File: src/rtl/exec_step_controller.sv
// exec_step_controller: run/step/breakpoint/halt controller for the six-instruction
// processor. Generates the processor clock enable and keeps saturating
// cycle/instruction counters for the HEX display mux.
//
// Ports:
//   Clk, Reset    single clock, synchronous active-high reset
//   Run           level, run continuously while high
//   Step          level from button, rising edge requests one instruction
//   BpEn, BpAddr  PC breakpoint enable and address
//   PC_In, IR_In, StateIn   processor PC, IR and FSM state fed back
//   ProcEn        combinational clock enable to the processor
//   Halted        sticky, halt opcode reached
//   AtBreak       stopped on a breakpoint
//   DbgState      IDLE=0, RUN=1, STEP=2, HALT=3
//   CycleCount    enabled processor cycles, saturating
//   InstrCount    committed fetches, saturating
module exec_step_controller #(
    parameter int unsigned PC_W     = 7,
    parameter int unsigned IR_W     = 16,
    parameter logic [3:0]  FETCH_ST = 4'd1,
    parameter logic [3:0]  HALT_OP  = 4'h5
) (
    input  logic            Clk,
    input  logic            Reset,
    input  logic            Run,
    input  logic            Step,
    input  logic            BpEn,
    input  logic [PC_W-1:0] BpAddr,
    input  logic [PC_W-1:0] PC_In,
    input  logic [IR_W-1:0] IR_In,
    input  logic [3:0]      StateIn,
    output logic            ProcEn,
    output logic            Halted,
    output logic            AtBreak,
    output logic [1:0]      DbgState,
    output logic [15:0]     CycleCount,
    output logic [15:0]     InstrCount
);

    localparam int unsigned CNT_W   = 16;
    localparam logic [CNT_W-1:0] CNT_MAX = '1;

    typedef enum logic [1:0] {
        ST_IDLE = 2'd0,
        ST_RUN  = 2'd1,
        ST_STEP = 2'd2,
        ST_HALT = 2'd3
    } dbg_state_e;

    dbg_state_e       state_q, state_d;
    logic             step_q;
    logic             armed_q, armed_d;
    logic             left_q, left_d;
    logic             at_break_q, at_break_d;
    logic             halted_q, halted_d;
    logic [CNT_W-1:0] cycle_q, cycle_d;
    logic [CNT_W-1:0] instr_q, instr_d;
    logic             proc_en_c;

    logic at_fetch;
    logic halt_hit;
    logic bp_hit;
    logic step_edge;

    // Opcode lives in the top nibble of IR; the rest of IR is not needed here.
    logic [IR_W-5:0] unused_ir;
    assign unused_ir = IR_In[IR_W-5:0];

    assign at_fetch  = (StateIn == FETCH_ST);
    assign halt_hit  = (IR_In[IR_W-1 -: 4] == HALT_OP) && !at_fetch;
    assign bp_hit    = at_fetch && BpEn && (PC_In == BpAddr) && armed_q;
    assign step_edge = Step && !step_q;

    // Next-state and enable; stop conditions gate the enable in the same cycle.
    always_comb begin
        state_d    = state_q;
        armed_d    = armed_q;
        left_d     = left_q;
        at_break_d = at_break_q;
        halted_d   = halted_q;
        proc_en_c  = 1'b0;

        unique case (state_q)
            ST_IDLE: begin
                if (Run) begin
                    state_d    = ST_RUN;
                    armed_d    = 1'b0;
                    left_d     = 1'b0;
                    at_break_d = 1'b0;
                end else if (step_edge) begin
                    state_d    = ST_STEP;
                    armed_d    = 1'b0;
                    left_d     = 1'b0;
                    at_break_d = 1'b0;
                end
            end
            ST_RUN: begin
                if (halt_hit) begin
                    state_d  = ST_HALT;
                    halted_d = 1'b1;
                end else if (bp_hit) begin
                    state_d    = ST_IDLE;
                    at_break_d = 1'b1;
                end else if (at_fetch && !Run && left_q) begin
                    state_d = ST_IDLE;
                end else begin
                    proc_en_c = 1'b1;
                end
            end
            ST_STEP: begin
                // Breakpoints deliberately not consulted while stepping.
                if (halt_hit) begin
                    state_d  = ST_HALT;
                    halted_d = 1'b1;
                end else if (at_fetch && left_q) begin
                    state_d = ST_IDLE;
                end else begin
                    proc_en_c = 1'b1;
                end
            end
            ST_HALT: begin
                proc_en_c = 1'b0;
            end
            default: begin
                state_d = ST_IDLE;
            end
        endcase

        // One enabled cycle means the processor has left the boundary it started on.
        if (proc_en_c) begin
            armed_d = 1'b1;
            left_d  = 1'b1;
        end
    end

    assign ProcEn = proc_en_c && !Reset;

    // Saturating counters.
    always_comb begin
        cycle_d = cycle_q;
        instr_d = instr_q;
        if (ProcEn && (cycle_q != CNT_MAX)) begin
            cycle_d = cycle_q + CNT_W'(1);
        end
        if (ProcEn && at_fetch && (instr_q != CNT_MAX)) begin
            instr_d = instr_q + CNT_W'(1);
        end
    end

    // State and counter registers.
    always_ff @(posedge Clk) begin
        if (Reset) begin
            state_q    <= ST_IDLE;
            step_q     <= 1'b0;
            armed_q    <= 1'b0;
            left_q     <= 1'b0;
            at_break_q <= 1'b0;
            halted_q   <= 1'b0;
            cycle_q    <= '0;
            instr_q    <= '0;
        end else begin
            state_q    <= state_d;
            step_q     <= Step;
            armed_q    <= armed_d;
            left_q     <= left_d;
            at_break_q <= at_break_d;
            halted_q   <= halted_d;
            cycle_q    <= cycle_d;
            instr_q    <= instr_d;
        end
    end

    assign DbgState   = 2'(state_q);
    assign Halted     = halted_q;
    assign AtBreak    = at_break_q;
    assign CycleCount = cycle_q;
    assign InstrCount = instr_q;

endmodule

File: config.mk
export PLATFORM = asap7
export DESIGN_NAME = exec_step_controller
export DESIGN_NICKNAME = d
export VERILOG_FILES = /design/src/rtl/exec_step_controller.sv
export SDC_FILE = /design/constraint.sdc
export NUM_CORES = 1
export LEC_CHECK = 0
export BUFFER_PORTS_ARGS = -buffer_cell BUFx2_ASAP7_75t_R
export CORE_MARGIN = 0.75
export CORE_UTILIZATION = 55
export CORNER = BC
export CTS_CLUSTER_SIZE = 10
export DETAILED_ROUTE_END_ITERATION = 7
export PLACE_DENSITY = 0.88
export SLEW_MARGIN = 40
export SYNTH_ARGS = -nofsm -noshare
export SYNTH_HDL_FRONTEND = slang
export SYNTH_SLANG_ARGS = --single-unit
File: constraint.sdc
# times in ps, capacitances in fF
create_clock -name Clk -period 830 [get_ports Clk]
set_input_delay 83 -clock Clk [delete_from_list [all_inputs] [get_ports Clk]]
set_output_delay 83 -clock Clk [all_outputs]
set_load 1 [all_outputs]
File: asap7_excerpts/config.mk
# Excerpt of asap7/config.mk
# The design's config.mk overrides what is set with ?=.
export DONT_USE_CELLS          = *x1p*_ASAP7* *xp*_ASAP7*
export DONT_USE_CELLS          += SDF* ICG*
export MIN_ROUTING_LAYER       ?= M2
export MIN_CLK_ROUTING_LAYER   ?= M4
export MAX_ROUTING_LAYER       ?= M7
File: asap7_excerpts/tech.lef
# Excerpt of asap7/lef/asap7_tech_1x_201209.lef
LAYER M2
  TYPE ROUTING ;
  DIRECTION HORIZONTAL ;
  WIDTH 0.018 ;
  PITCH 0.045 0.036 ;
END M2
LAYER M3
  TYPE ROUTING ;
  DIRECTION VERTICAL ;
  PITCH 0.036 ;
  WIDTH 0.018 ;
END M3
LAYER M4
  TYPE ROUTING ;
  DIRECTION HORIZONTAL ;
  PITCH 0.048 ;
  WIDTH 0.024 ;
END M4
LAYER M5
  TYPE ROUTING ;
  DIRECTION VERTICAL ;
  PITCH 0.048 ;
  WIDTH 0.024 ;
END M5
LAYER M6
  TYPE ROUTING ;
  DIRECTION HORIZONTAL ;
  PITCH 0.064 ;
  WIDTH 0.032 ;
END M6
LAYER M7
  TYPE ROUTING ;
  DIRECTION VERTICAL ;
  PITCH 0.064 ;
  WIDTH 0.032 ;
  TYPE ROUTING ;
  DIRECTION VERTICAL ;
END M7
# Excerpt of asap7/lef/asap7sc7p5t_28_R_1x_220121a.lef
SITE asap7sc7p5t
  CLASS CORE ;
  SIZE 0.054 BY 0.270 ;
END asap7sc7p5t
File: asap7_excerpts/setRC.tcl
# Excerpt of asap7/setRC.tcl
# kohm/um and fF/um, for estimates until the routed wires are extracted.
set_layer_rc -layer M2 -resistance 4.62311E-02 -capacitance 1.84542E-01
set_layer_rc -layer M3 -resistance 3.63251E-02 -capacitance 1.53955E-01
set_layer_rc -layer M4 -resistance 2.03083E-02 -capacitance 1.89434E-01
set_layer_rc -layer M5 -resistance 1.93005E-02 -capacitance 1.71593E-01
set_layer_rc -layer M6 -resistance 1.18619E-02 -capacitance 1.76146E-01
set_layer_rc -layer M7 -resistance 1.25311E-02 -capacitance 1.47030E-01
set_wire_rc -signal -resistance 3.23151E-02 -capacitance 1.73323E-01
set_wire_rc -clock -resistance 5.13971E-02 -capacitance 1.44549E-01
File: asap7_excerpts/cells.lib
/* Excerpt of the cell library that the flow read, with its values unchanged. It holds, for a
   selection of cell families, the type with the most total area after synthesis of run 1. It also
   covers part of the worst setup path after layout of run 1. Some of that path's arcs have their
   delay table, in full. Where several tables fit an arc's edges, the slowest sets its delay; tables
   that set no delay on this path are left out. All files have the units and conditions of the
   first. Everything else is left out. */
/* asap7/lib/NLDM/asap7sc7p5t_AO_RVT_FF_nldm_211120.lib.gz */
library (asap7sc7p5t_AO_RVT_FF_nldm_211120) {
  delay_model : table_lookup;
  capacitive_load_unit (1,ff);
  leakage_power_unit : "1pW";
  time_unit : "1ps";
  voltage_unit : "1V";
  nom_temperature : 0;
  nom_voltage : 0.77;
  operating_conditions (PVT_0P77V_0C) {
    process : 1;
    temperature : 0;
    voltage : 0.77;
  }
  lu_table_template (delay_template_7x7_x1) {
    variable_1 : input_net_transition;
    variable_2 : total_output_net_capacitance;
  }
  cell (AO21x1_ASAP7_75t_R) {
    area : 0.08748;
    leakage_power () {
      value : 82.0151;
    }
    pin (Y) {
      direction : output;
      function : "(A1 * A2) + (B)";
    }
    pin (A1) {
      direction : input;
      capacitance : 0.620008;
      rise_capacitance : 0.620008;
      fall_capacitance : 0.611597;
    }
    pin (A2) {
      direction : input;
      capacitance : 0.634173;
      rise_capacitance : 0.634173;
      fall_capacitance : 0.634001;
    }
    pin (B) {
      direction : input;
      capacitance : 0.634463;
      rise_capacitance : 0.626818;
      fall_capacitance : 0.634463;
    }
  }
  cell (AO221x1_ASAP7_75t_R) {
    area : 0.1458;
    pin (Y) {
      direction : output;
      function : "(A1 * A2) + (B1 * B2) + (C)";
      timing () {
        related_pin : "B2";
        timing_sense : positive_unate;
        timing_type : combinational;
        when : "(A1 * !A2 * B1 * !C)";
        cell_fall (delay_template_7x7_x1) {
          index_1 ("5, 10, 20, 40, 80, 160, 320");
          index_2 ("0.72, 1.44, 2.88, 5.76, 11.52, 23.04, 46.08");
          values ( \
            "19.5926, 22.1633, 26.4181, 33.8227, 47.5166, 74.258, 127.511", \
            "20.8026, 23.3764, 27.6375, 35.0425, 48.7337, 75.4726, 128.737", \
            "23.7469, 26.3068, 30.5529, 37.9616, 51.6606, 78.4013, 131.662", \
            "28.5926, 31.1914, 35.5188, 42.9569, 56.6796, 83.4307, 136.692", \
            "35.4573, 38.1383, 42.5092, 50.0169, 63.801, 90.7247, 143.997", \
            "45.0151, 47.9127, 52.4456, 60.0678, 73.9159, 101.102, 154.481", \
            "59.1597, 62.4552, 67.3839, 75.3204, 89.4566, 116.106, 169.434" \
          );
        }
      }
    }
    pin (A1) {
      direction : input;
      capacitance : 0.524398;
      rise_capacitance : 0.51688;
      fall_capacitance : 0.524398;
    }
    pin (A2) {
      direction : input;
      capacitance : 0.490212;
      rise_capacitance : 0.487368;
      fall_capacitance : 0.490212;
    }
    pin (B1) {
      direction : input;
      capacitance : 0.570435;
      rise_capacitance : 0.570421;
      fall_capacitance : 0.570435;
    }
    pin (B2) {
      direction : input;
      capacitance : 0.537586;
      rise_capacitance : 0.537586;
      fall_capacitance : 0.532511;
    }
    pin (C) {
      direction : input;
      capacitance : 0.534412;
      rise_capacitance : 0.526688;
      fall_capacitance : 0.534412;
    }
  }
}
/* asap7/lib/NLDM/asap7sc7p5t_INVBUF_RVT_FF_nldm_220122.lib.gz */
library (asap7sc7p5t_INVBUF_RVT_FF_nldm_211120) {
  lu_table_template (delay_template_7x7_x1) {
    variable_1 : input_net_transition;
    variable_2 : total_output_net_capacitance;
  }
  cell (INVx1_ASAP7_75t_R) {
    area : 0.04374;
    leakage_power () {
      value : 32.6162;
    }
    pin (Y) {
      direction : output;
      function : "!A";
      timing () {
        related_pin : "A";
        timing_sense : negative_unate;
        timing_type : combinational;
        cell_rise (delay_template_7x7_x1) {
          index_1 ("5, 10, 20, 40, 80, 160, 320");
          index_2 ("0.72, 1.44, 2.88, 5.76, 11.52, 23.04, 46.08");
          values ( \
            "5.14806, 7.10554, 10.9386, 18.4988, 33.611, 63.8098, 124.057", \
            "6.61307, 8.77241, 12.5882, 20.1878, 35.2695, 65.3812, 125.717", \
            "8.68634, 11.5546, 16.0743, 23.6779, 38.7117, 68.7532, 129.057", \
            "11.5826, 15.3862, 21.4407, 30.6086, 45.8807, 76.0423, 136.01", \
            "15.5679, 20.7902, 28.861, 41.2033, 59.6935, 89.9615, 149.886", \
            "21.3729, 28.3053, 39.0587, 55.8996, 80.5968, 117.616, 178.899", \
            "30.1036, 39.2435, 53.6985, 75.924, 109.691, 159.007, 233.942" \
          );
        }
      }
    }
    pin (A) {
      direction : input;
      capacitance : 0.683716;
      rise_capacitance : 0.683678;
      fall_capacitance : 0.683716;
    }
  }
}
/* asap7/lib/NLDM/asap7sc7p5t_SIMPLE_RVT_FF_nldm_211120.lib.gz */
library (asap7sc7p5t_SIMPLE_RVT_FF_nldm_250407) {
  lu_table_template (delay_template_7x7) {
    variable_1 : input_net_transition;
    variable_2 : total_output_net_capacitance;
  }
  cell (OR4x1_ASAP7_75t_R) {
    area : 0.10206;
    pin (Y) {
      direction : output;
      function : "(A) + (B) + (C) + (D)";
      timing () {
        related_pin : "C";
        timing_sense : positive_unate;
        timing_type : combinational;
        cell_fall (delay_template_7x7) {
          index_1 ("5, 10, 20, 40, 80, 160, 320");
          index_2 ("0.72, 1.44, 2.88, 5.76, 11.52, 23.04, 46.08");
          values ( \
            "25.011, 27.8934, 32.5978, 40.5182, 54.6336, 81.568, 134.871", \
            "25.9044, 28.7735, 33.4832, 41.4054, 55.5268, 82.4623, 135.765", \
            "27.6714, 30.5369, 35.2469, 43.1719, 57.2928, 84.2386, 137.544", \
            "30.6466, 33.6204, 38.3894, 46.3987, 60.5524, 87.5018, 140.802", \
            "35.292, 38.3431, 43.2666, 51.441, 65.8672, 92.9728, 146.29", \
            "43.4682, 46.7068, 51.8352, 60.2463, 74.8031, 102.075, 155.58", \
            "58.0273, 61.5575, 67.1063, 75.9418, 90.8791, 118.162, 171.656" \
          );
        }
      }
    }
    pin (A) {
      direction : input;
      capacitance : 0.65693;
      rise_capacitance : 0.65693;
      fall_capacitance : 0.65538;
    }
    pin (B) {
      direction : input;
      capacitance : 0.613645;
      rise_capacitance : 0.602144;
      fall_capacitance : 0.613645;
    }
    pin (C) {
      direction : input;
      capacitance : 0.612334;
      rise_capacitance : 0.599666;
      fall_capacitance : 0.612334;
    }
    pin (D) {
      direction : input;
      capacitance : 0.630443;
      rise_capacitance : 0.61667;
      fall_capacitance : 0.630443;
    }
  }
}
/* asap7/lib/NLDM/asap7sc7p5t_SEQ_RVT_FF_nldm_220123.lib */
library (asap7sc7p5t_SEQ_RVT_FF_nldm_220123) {
  cell (DFFHQNx1_ASAP7_75t_R) {
    area : 0.2916;
    leakage_power () {
      value : 150.698;
    }
    pin (QN) {
      direction : output;
      function : "IQN";
    }
    pin (CLK) {
      direction : input;
      capacitance : 0.52201;
      rise_capacitance : 0.517449;
      fall_capacitance : 0.52201;
    }
    pin (D) {
      direction : input;
      capacitance : 0.62135;
      rise_capacitance : 0.62135;
      fall_capacitance : 0.619256;
    }
    ff (IQN,IQNN) {
      clocked_on : "CLK";
      next_state : "!D";
    }
  }
}
### The excerpt's cells in the synthesized netlist of run 1

Instances and area
* DFFHQNx1: number 38, total area 11.081 um^2
* AO21x1: number 30, total area 2.624 um^2
* INVx1: number 48, total area 2.100 um^2
* OR4x1: number 13, total area 1.327 um^2
* AO221x1: number 1, total area 0.146 um^2
* types not in the excerpt (23): number 149, total area 15.294 um^2
* total: number 279, total area 32.572 um^2

### Slew, load and delay along the final worst setup path of run 1

With extracted wires. A load is pins plus wire; the timer also models wire resistance, so a delay can differ from the table's value at that load.

* path type: input to output
* input arrival: 83.0 ps

Arcs
* BUFx2: arc A -> Y, edge in and out rise -> rise, wire delay to the input 0.0 ps, input slew 0.1 ps, fanout 2, output load 1.42 fF, arc delay 11.3 ps
* INVx1: arc A -> Y, edge in and out rise -> fall, wire delay to the input 0.1 ps, input slew 7.5 ps, fanout 1, output load 0.66 fF, arc delay 5.1 ps
* OR4x1: arc C -> Y, edge in and out fall -> fall, wire delay to the input 0.0 ps, input slew 5.6 ps, fanout 10, output load 8.72 fF, arc delay 47.0 ps
* AO221x1: arc B2 -> Y, edge in and out fall -> fall, wire delay to the input 1.7 ps, input slew 52.0 ps, fanout 2, output load 2.12 fF, arc delay 35.3 ps
* OR3x1: arc C -> Y, edge in and out fall -> fall, wire delay to the input 0.1 ps, input slew 16.7 ps, fanout 2, output load 1.62 fF, arc delay 24.8 ps
* AO21x1: arc A1 -> Y, edge in and out fall -> fall, wire delay to the input 0.1 ps, input slew 14.3 ps, fanout 8, output load 8.84 fF, arc delay 36.5 ps
* INVx1: arc A -> Y, edge in and out fall -> rise, wire delay to the input 0.3 ps, input slew 49.5 ps, fanout 2, output load 2.03 fF, arc delay 19.3 ps
* BUFx2: arc A -> Y, edge in and out rise -> rise, wire delay to the input 0.2 ps, input slew 24.1 ps, fanout 1, output load 1.10 fF, arc delay 17.3 ps

* data arrival time: 282.2 ps
* required time: 747.0 ps
* path slack: 464.8 ps

==> results.json, run 1 <==
{
  "ff2ff_setup_slack_ps": 513,
  "rr_startpoint": "CycleCount[3]",
  "antenna_left": 0,
  "required_ps": 747,
  "hold_path_class": "reg2reg",
  "hold_viol_final": 0,
  "multi_input_area_um2": 18.3,
  "final_cell_mix": "BUFx2, INVx1, DFFHQNx1, AO21x1, NOR2x1",
  "crit_arrival_ps": 282,
  "layout.area.seq_um2": 11.1,
  "nFillCells": 339,
  "clock_latency_ps": 40,
  "synthToLayoutAreaGrowth_pct": 19.4,
  "synth_flop_cell": "DFFHQNx1",
  "die_y_um": 9.20,
  "dp_cells": 385,
  "path_class": "in2out",
  "yosys_warnings": 1,
  "routedLengthm2_um": 221,
  "drc": 0,
  "synthesis.nets": 318,
  "cellPowerDensity_nw_per_um2": 4440,
  "grt_pass1_vias": 2457,
  "hold_start": "left_q",
  "final_cells": 393,
  "maxCapViolations": 0,
  "rows": 28,
  "io_pins": 76,
  "drtIter0Drc": 39,
  "postSynth.asyncResetShare_pct": 0,
  "gr-total-overflow": 0,
  "io_buffer_count": 63,
  "drt_pass1_iterations": 3,
  "htree_levels": 2,
  "ys_seq_area_share_pct": 34.0,
  "ys_ff_latch": 38,
  "syn_inst": 279,
  "ir_drop_mv": 1.79,
  "dpl.hpwl_um": 463,
  "grt_pass1_wl_um": 1000,
  "cts_buffers": 5,
  "cts.sinks": 38,
  "path_max_fanout": 10,
  "max_freq_mhz": 2740,
  "period_minus_slack_ps": 365,
  "worstSetupStartpointType": "input pin",
  "antenna_cells": 0,
  "final_common_cell": "BUFx2",
  "start_util_pct": 56.2,
  "die-area_um2": 84.5,
  "routed-wl-m3_um": 292,
  "tns_ps": 0,
  "wl_m4_um": 60,
  "num_vias": 2618,
  "grt_max_degree": 26,
  "cts_tree": "done",
  "ys_types": 28,
  "finalCritPeriodShare_pct": 44.0,
  "rsz0062_at_grt": "no",
  "cts.repair.resized": 0,
  "wl_per_cell_um": 1.52,
  "wirelength_um": 598,
  "grt_use_total_pct": 8.68,
  "maxSlewViolCount": 0,
  "fin_skew_ps": 3.18,
  "status": "completed",
  "die_w_um": 9.20,
  "gp_congestion": 0.520,
  "avgSynthCellArea_um2": 0.117,
  "synth_area_um2": 32.6,
  "fp.coreArea_um2": 58.0,
  "cts_buffer_depth": 2,
  "cts_setup_buffers": 0,
  "hold_buffers": 0,
  "clockRootBuffer": "BUFx2",
  "nets": 375,
  "viasPerCell": 6.66,
  "cp-end-kind": "output pin",
  "leakage_nw": 24.0,
  "clk_pin_slew_worst_paths_ps": 28,
  "tightest_slew_ps": 127,
  "startpoint": "StateIn[0]",
  "maxSlewHeadroom_pct": 60.3,
  "setup-violations-final": 0,
  "final_layout_size_suffix_gt1_share_pct": 31.2
}
[worst max-delay path, stage by stage]
cell and delay, ps:
BUFx2 11, INVx1 5, OR4x1 47, AO221x1 35, OR3x1 25, AO21x1 37, INVx1 19, BUFx2 17
[registers in the layout, indices dropped and copies added, names as in the netlist]
register	count
left_q	1
InstrCount	16
step_q	1
AtBreak	1
Halted	1
CycleCount	16
DbgState	2
[final timing paths]
| kind | to | cells after the start |
|---|---|---|
| worst min register to register | left_q | 1 |
| worst max register to register | CycleCount[11] | 7 |
| worst min-delay path | left_q | 1 |
| worst max-delay path | ProcEn | 8 |
[Yosys cell counts, drive strengths merged (2+ instances only)]
master  count  area, um2
AND3       18       1.57
OR4        14       1.44
NOR2       23       2.01
AND5        3      0.350
INV        48       2.10
OR2         5      0.437
AOI21       6      0.700
OR3        19       1.68
AO21       30       2.62
OA21        5      0.510
OAI21       8      0.933
XNOR2       8       1.28
OR5         2      0.233
AND2        5      0.437
NAND2      11      0.962
AOI211      4      0.700
NOR3        3      0.481
OA211       8      0.933
BUF        13       1.06
DFFHQN     38       11.1
AND4        5      0.510
[metal layers]
layer	vias up	share of wire, %	GRT usage [%]
M1	1062	-	-
M6	0	0	0
M7	-	0	0
M5	0	3.8	3.19
M4	27	10	3.66
M2	1386	37	18.1
M3	143	49	17.3
[per-stage QoR]
step / instance area [um2] / hold WS, ps / setup slack, ps / power (mW) / utilization [%]
3_3_place_gp: 37.7 / 35.1 / 466 / 0.114 / 65.1
3_5_place_dp: 37.7 / 35.5 / 465 / 0.115 / 65.1
5_1_grt: 38.9 / 38.2 / 458 / 0.176 / 67.1
2_1_floorplan: 32.6 / 34.2 / 508 / 0.110 / -
4_1_cts: 38.9 / 36.5 / 465 / 0.172 / 67.1
6_report: 38.9 / 36.3 / 465 / 0.172 / 67.1
[cells by family after synthesis]
| kind of cell | Yosys count | synth area share, % |
|---|---|---|
| AOI/OAI and AO/OA | 64 | 21.3 |
| xor gates and xnor gates | 8 | 3.94 |
| DFF | 38 | 34.0 |
| and+or+nand+nor | 108 | 31.1 |
| buffers and inverters | 61 | 9.71 |
[where the power goes]
group,switching [mW],internal (mW),total [mW]
Combinational,0.0186,0.0168,0.0354
Sequential,0.00416,0.0725,0.0767
Clock,0.0252,0.0352,0.0604
[cell type report]
type | instances | share of cell area [%]
Tap cell | 56 | 4.20
Timing Repair Buffer | 63 | 11.8
Inverter | 48 | 5.40
Clock buffer | 8 | 2.96
Sequential cell | 38 | 28.5
Multi-Input combinational cell | 180 | 47.1
(Power assumes the default switching activity.)
==> run 2, diff against run 1 <==
CORE_UTILIZATION = 53   (was 55)
PLACE_DENSITY = 0.85   (was 0.88)
clock period = 340 ps   (was 830 ps; I/O delays follow)
==> run 2 against run 1 <==
Against the previous run: critical endpoint is now CycleCount[10]; setup slack lost 440 ps; critical path depth is 1 lower; total power is 110% higher; via count shrank 2.0%; final cell count grew 0.51%.
==> results.json, run 2 (synthesized netlist as in run 1, its figures left out) <==
{
  "status": "completed",
  "hold-worst-slack_ps": 6.01,
  "ff2ff_setup_slack_ps": 25,
  "power_uw": 363,
  "tightest_slew_ps": 91.2,
  "die_y_um": 9.34,
  "required_ps": 373,
  "die_w_um": 9.34,
  "synthToLayoutAreaGrowth_pct": 18.3,
  "cellPowerDensity_nw_per_um2": 9420,
  "cp_top_family": "simple AND/OR/NAND/NOR gates",
  "cts_tree": "done",
  "cts_setup_buffers": 0,
  "final_cell_mix": "BUFx2, INVx1, DFFHQNx1, AO21x1, NOR2x1",
  "rr_startpoint": "CycleCount[1]",
  "rsz0062_at_grt": "no",
  "path_buf_inv": 0,
  "leakage_nw": 23.6,
  "hold_viol_final": 0,
  "gp_congestion": 0.518,
  "clock_latency_ps": 40,
  "hold_buffers": 0,
  "maxSlewHeadroom_pct": 71.5,
  "setup-violations-final": 0,
  "io_buffer_count": 63,
  "path_max_fanout": 20,
  "cts.sinks": 38,
  "setup_ws_ps": 24.6,
  "cp-end-kind": "flip-flop",
  "timing.critical_path.mode_cell": "OA211x2",
  "crit_arrival_ps": 348,
  "worstSetupStartpointType": "flip-flop",
  "finalInstanceArea_um2": 38.5,
  "drtIter0Drc": 41,
  "placed_area_um2": 37.9,
  "grt_pass1_wl_um": 1010,
  "tns_ps": 0,
  "final_layout_size_suffix_gt1_share_pct": 31.6,
  "cpPeakStageDelay_ps": 50,
  "clockRootBuffer": "BUFx2",
  "fin_skew_ps": 3.89,
  "crit_end": "CycleCount[10]",
  "num_vias": 2565,
  "wirelength_um": 594,
  "drc": 0,
  "rows": 28,
  "wl_m4_um": 70,
  "cts_buffers": 5,
  "viasPerCell": 6.49,
  "path_cells": "OR5x1 -> OR4x2 -> OR4x1 -> OR3x1 -> OA211x2 -> NAND2x1 -> OA211x2",
  "dr.max_layer_used": "M5",
  "routed-wl-m3_um": 278,
  "detailedPlace.worstSlack_ps": 26.5,
  "gr-total-overflow": 0,
  "r2r-end": "CycleCount[10]",
  "clk_pin_slew_worst_paths_ps": 30,
  "period_minus_slack_ps": 315,
  "fp.coreArea_um2": 59.2,
  "max_freq_mhz": 3170,
  "die-area_um2": 87.2,
  "path_class": "reg2reg",
  "critPathSlowestCell": "DFFHQNx1",
  "reg2reg_depth": 7,
  "grt_use_total_pct": 8.57,
  "htree_levels": 2,
  "cts_buffer_depth": 2,
  "drt_pass1_iterations": 3,
  "ir_drop_mv": 2.10,
  "cts.repair.resized": 0,
  "antenna_cells": 0,
  "dpl.hpwl_um": 459,
  "final_common_cell": "BUFx2",
  "cp.depth": 7,
  "startpoint": "CycleCount[1]",
  "finalCritPeriodShare_pct": 92.8,
  "maxCapViolations": 0,
  "routedLengthm2_um": 227,
  "io_pins": 76,
  "antenna_left": 0,
  "nets": 377,
  "grt_pass1_vias": 2486,
  "wl_per_cell_um": 1.50,
  "start_util_pct": 55.0,
  "grt_max_degree": 25,
  "hold_path_class": "in2reg",
  "maxSlewViolCount": 0
}
## run 2: cell types whose count changed in the layout (fill, tap and decap cells not counted)
cell	change
BUFx3	+2
BUFx4f	-1
BUFx24	-1
BUFx12	-1
INVx5	+1
INVx3	+2
## run 2: worst min path at each step
stage                start     end  slack, ps  cells past startpoint
floorplan           left_q  left_q         34                      1
global placement    left_q  left_q         35                      1
detailed placement  left_q  left_q         35                      1
CTS                   Step  step_q          6                      2
global route          Step  step_q          4                      2
finish                Step  step_q          6                      2
## run 2: layout make-up
type / instances / area [um2]
inverter: 48 / 2.10
sequential: 38 / 11.1
fill: 334 / 20.7
timing repair buffer: 65 / 4.77
multi-input combinational: 180 / 18.3
clock buffer: 5 / 0.365
clock inverter: 3 / 0.248
tap: 56 / 1.63
## run 2: worst reg2reg max path, stage delays in order (launching register included)
cell      delay (ps)
DFFHQNx1          50
OR5x1             45
OR4x2             43
OR4x1             39
OR3x1             28
OA211x2           49
NAND2x1           32
OA211x2           24
## run 2: metrics by stage
stage               std cells  util, %
finish                    395     65.1
global route              395     65.1
CTS                       395     65.1
detailed placement        387     64.0
global placement          387     64.0
floorplan                 279        -
## run 2: where the power goes
group | switching, mW | total (mW) | internal, mW
clock | 0.0632 | 0.0892 | 0.0260
combinational | 0.0454 | 0.0867 | 0.0412
sequential | 0.0100 | 0.187 | 0.177
## run 2: layer usage
layer | up-vias | global-route usage, %
M7 | - | 0
M6 | 0 | 0
M5 | 0 | 2.80
M4 | 24 | 3.75
M3 | 170 | 17.0
M2 | 1305 | 18.2
M1 | 1066 | -
==> run 3, diff against run 2 <==
BUFFER_PORTS_ARGS = -buffer_cell BUFx4_ASAP7_75t_R   (was -buffer_cell BUFx2_ASAP7_75t_R)
==> run 3 against run 2 <==
Against the previous run: sequential share of layout area fell by 1.5 points; sequential power barely moved; critical path depth did not move; critical path type unchanged; largest power group unchanged.
==> results.json, run 3 (synthesized netlist as in run 1, its figures left out) <==
{
  "status": "completed",
  "critPathSlowestCell": "OA211x2",
  "rsz0062_at_grt": "no",
  "nFillCells": 319,
  "grt_use_total_pct": 8.51,
  "setup-violations-final": 0,
  "rows": 28,
  "viasPerCell": 6.48,
  "maxSlewHeadroom_pct": 74.1,
  "path_class": "reg2reg",
  "gp_congestion": 0.533,
  "cts_tree": "done",
  "placed_area_um2": 39.7,
  "routedLengthm2_um": 236,
  "max_freq_mhz": 3190,
  "antenna_cells": 0,
  "cp-end-kind": "flip-flop",
  "cellPowerDensity_nw_per_um2": 9780,
  "synthToLayoutAreaGrowth_pct": 24.6,
  "drc": 0,
  "fp.coreArea_um2": 59.2,
  "period_minus_slack_ps": 313,
  "dpl.hpwl_um": 455,
  "tightest_slew_ps": 82.9,
  "clockRootBuffer": "BUFx2",
  "die-area_um2": 87.2,
  "cts_setup_buffers": 0,
  "fin_skew_ps": 3.47,
  "ir_drop_mv": 2.54,
  "maxCapViolations": 0,
  "final_cells": 394,
  "drt_pass1_iterations": 3,
  "path_max_fanout": 20,
  "cpPeakStageDelay_ps": 51,
  "multi_input_area_um2": 18.3,
  "htree_levels": 2,
  "cts_buffers": 5,
  "cp_top_family": "simple AND/OR/NAND/NOR gates",
  "io_buffer_count": 63,
  "start_util_pct": 55.0,
  "clk_pin_slew_worst_paths_ps": 27,
  "hold-worst-slack_ps": 11.7,
  "gr-total-overflow": 0,
  "io_pins": 76,
  "wirelength_um": 587,
  "cts.sinks": 38,
  "maxSlewViolCount": 0,
  "timing.critical_path.mode_cell": "OA211x2",
  "wl_m4_um": 67,
  "num_vias": 2553,
  "hold_viol_final": 0,
  "path_buf_inv": 0,
  "grt_pass1_wl_um": 1010,
  "crit_arrival_ps": 344,
  "postLayoutCoreUtil_pct": 68.5,
  "layout.area.seq_um2": 11.1,
  "finalCritPeriodShare_pct": 92.1,
  "antenna_left": 0,
  "required_ps": 371,
  "dp_cells": 387,
  "leakage_nw": 26.1,
  "hold_buffers": 0,
  "cts.repair.resized": 0,
  "path_cells": "OR5x1 -> OR4x2 -> OR4x1 -> OR3x1 -> OA211x2 -> NAND2x1 -> OA211x2",
  "drtIter0Drc": 48,
  "routed-wl-m3_um": 271,
  "cts_buffer_depth": 2,
  "nets": 377,
  "clock_latency_ps": 39,
  "final_layout_size_suffix_gt1_share_pct": 31.4,
  "grt_max_degree": 25,
  "grt_pass1_vias": 2433,
  "finalInstanceArea_um2": 40.6,
  "hold_path_class": "in2reg",
  "die_w_um": 9.34,
  "worstSetupStartpointType": "flip-flop",
  "final_cell_mix": "BUFx4, INVx1, DFFHQNx1, AO21x1, NOR2x1",
  "wl_per_cell_um": 1.49,
  "tns_ps": 0,
  "final_common_cell": "BUFx4",
  "die_y_um": 9.34
}
[run 3: cell types whose count changed in the layout (fill, tap and decap cells not counted)]
cell / before / now
INVx5: 1 / 0
BUFx4: 0 / 63
INVx3: 2 / 0
BUFx12: 0 / 2
BUFx2: 68 / 5
[run 3: through the flow]
stage,power (mW),setup slack (ps)
2_1_floorplan,0.269,51.9
3_5_place_dp,0.288,26.8
5_1_grt,0.408,18.4
6_report,0.397,26.9
3_3_place_gp,0.287,29.8
4_1_cts,0.398,27.8
[run 3: power breakdown]
part           internal [mW]  switching (mW)
Clock                 0.0597          0.0563
Sequential             0.177         0.00992
Combinational         0.0485          0.0454
Total                  0.285           0.112
[run 3: worst paths after layout]
kind,cells past startpoint,startpoint,to,slack (ps)
worst max register to register,7,CycleCount[1],CycleCount[11],27
worst max-delay path,7,CycleCount[1],CycleCount[11],27
worst min-delay path,2,Step,step_q,12
worst min register to register,1,left_q,left_q,36
[run 3: area by class of cell]
type / instances / area share [%]
flip-flops and latches: 38 / 27.3
repair buffers: 65 / 16.3
multi-input cells: 180 / 45.2
well taps: 56 / 4.02
clock buffers: 7 / 2.05
inverters: 48 / 5.17
[run 3: metal layers]
| metal | part of all wire (%) | global-route usage [%] |
|---|---|---|
| M7 | 0 | 0 |
| M4 | 11 | 4.04 |
| M2 | 40 | 19.3 |
| M6 | 0 | 0 |
| M3 | 46 | 16.4 |
| M5 | 2.0 | 1.62 |
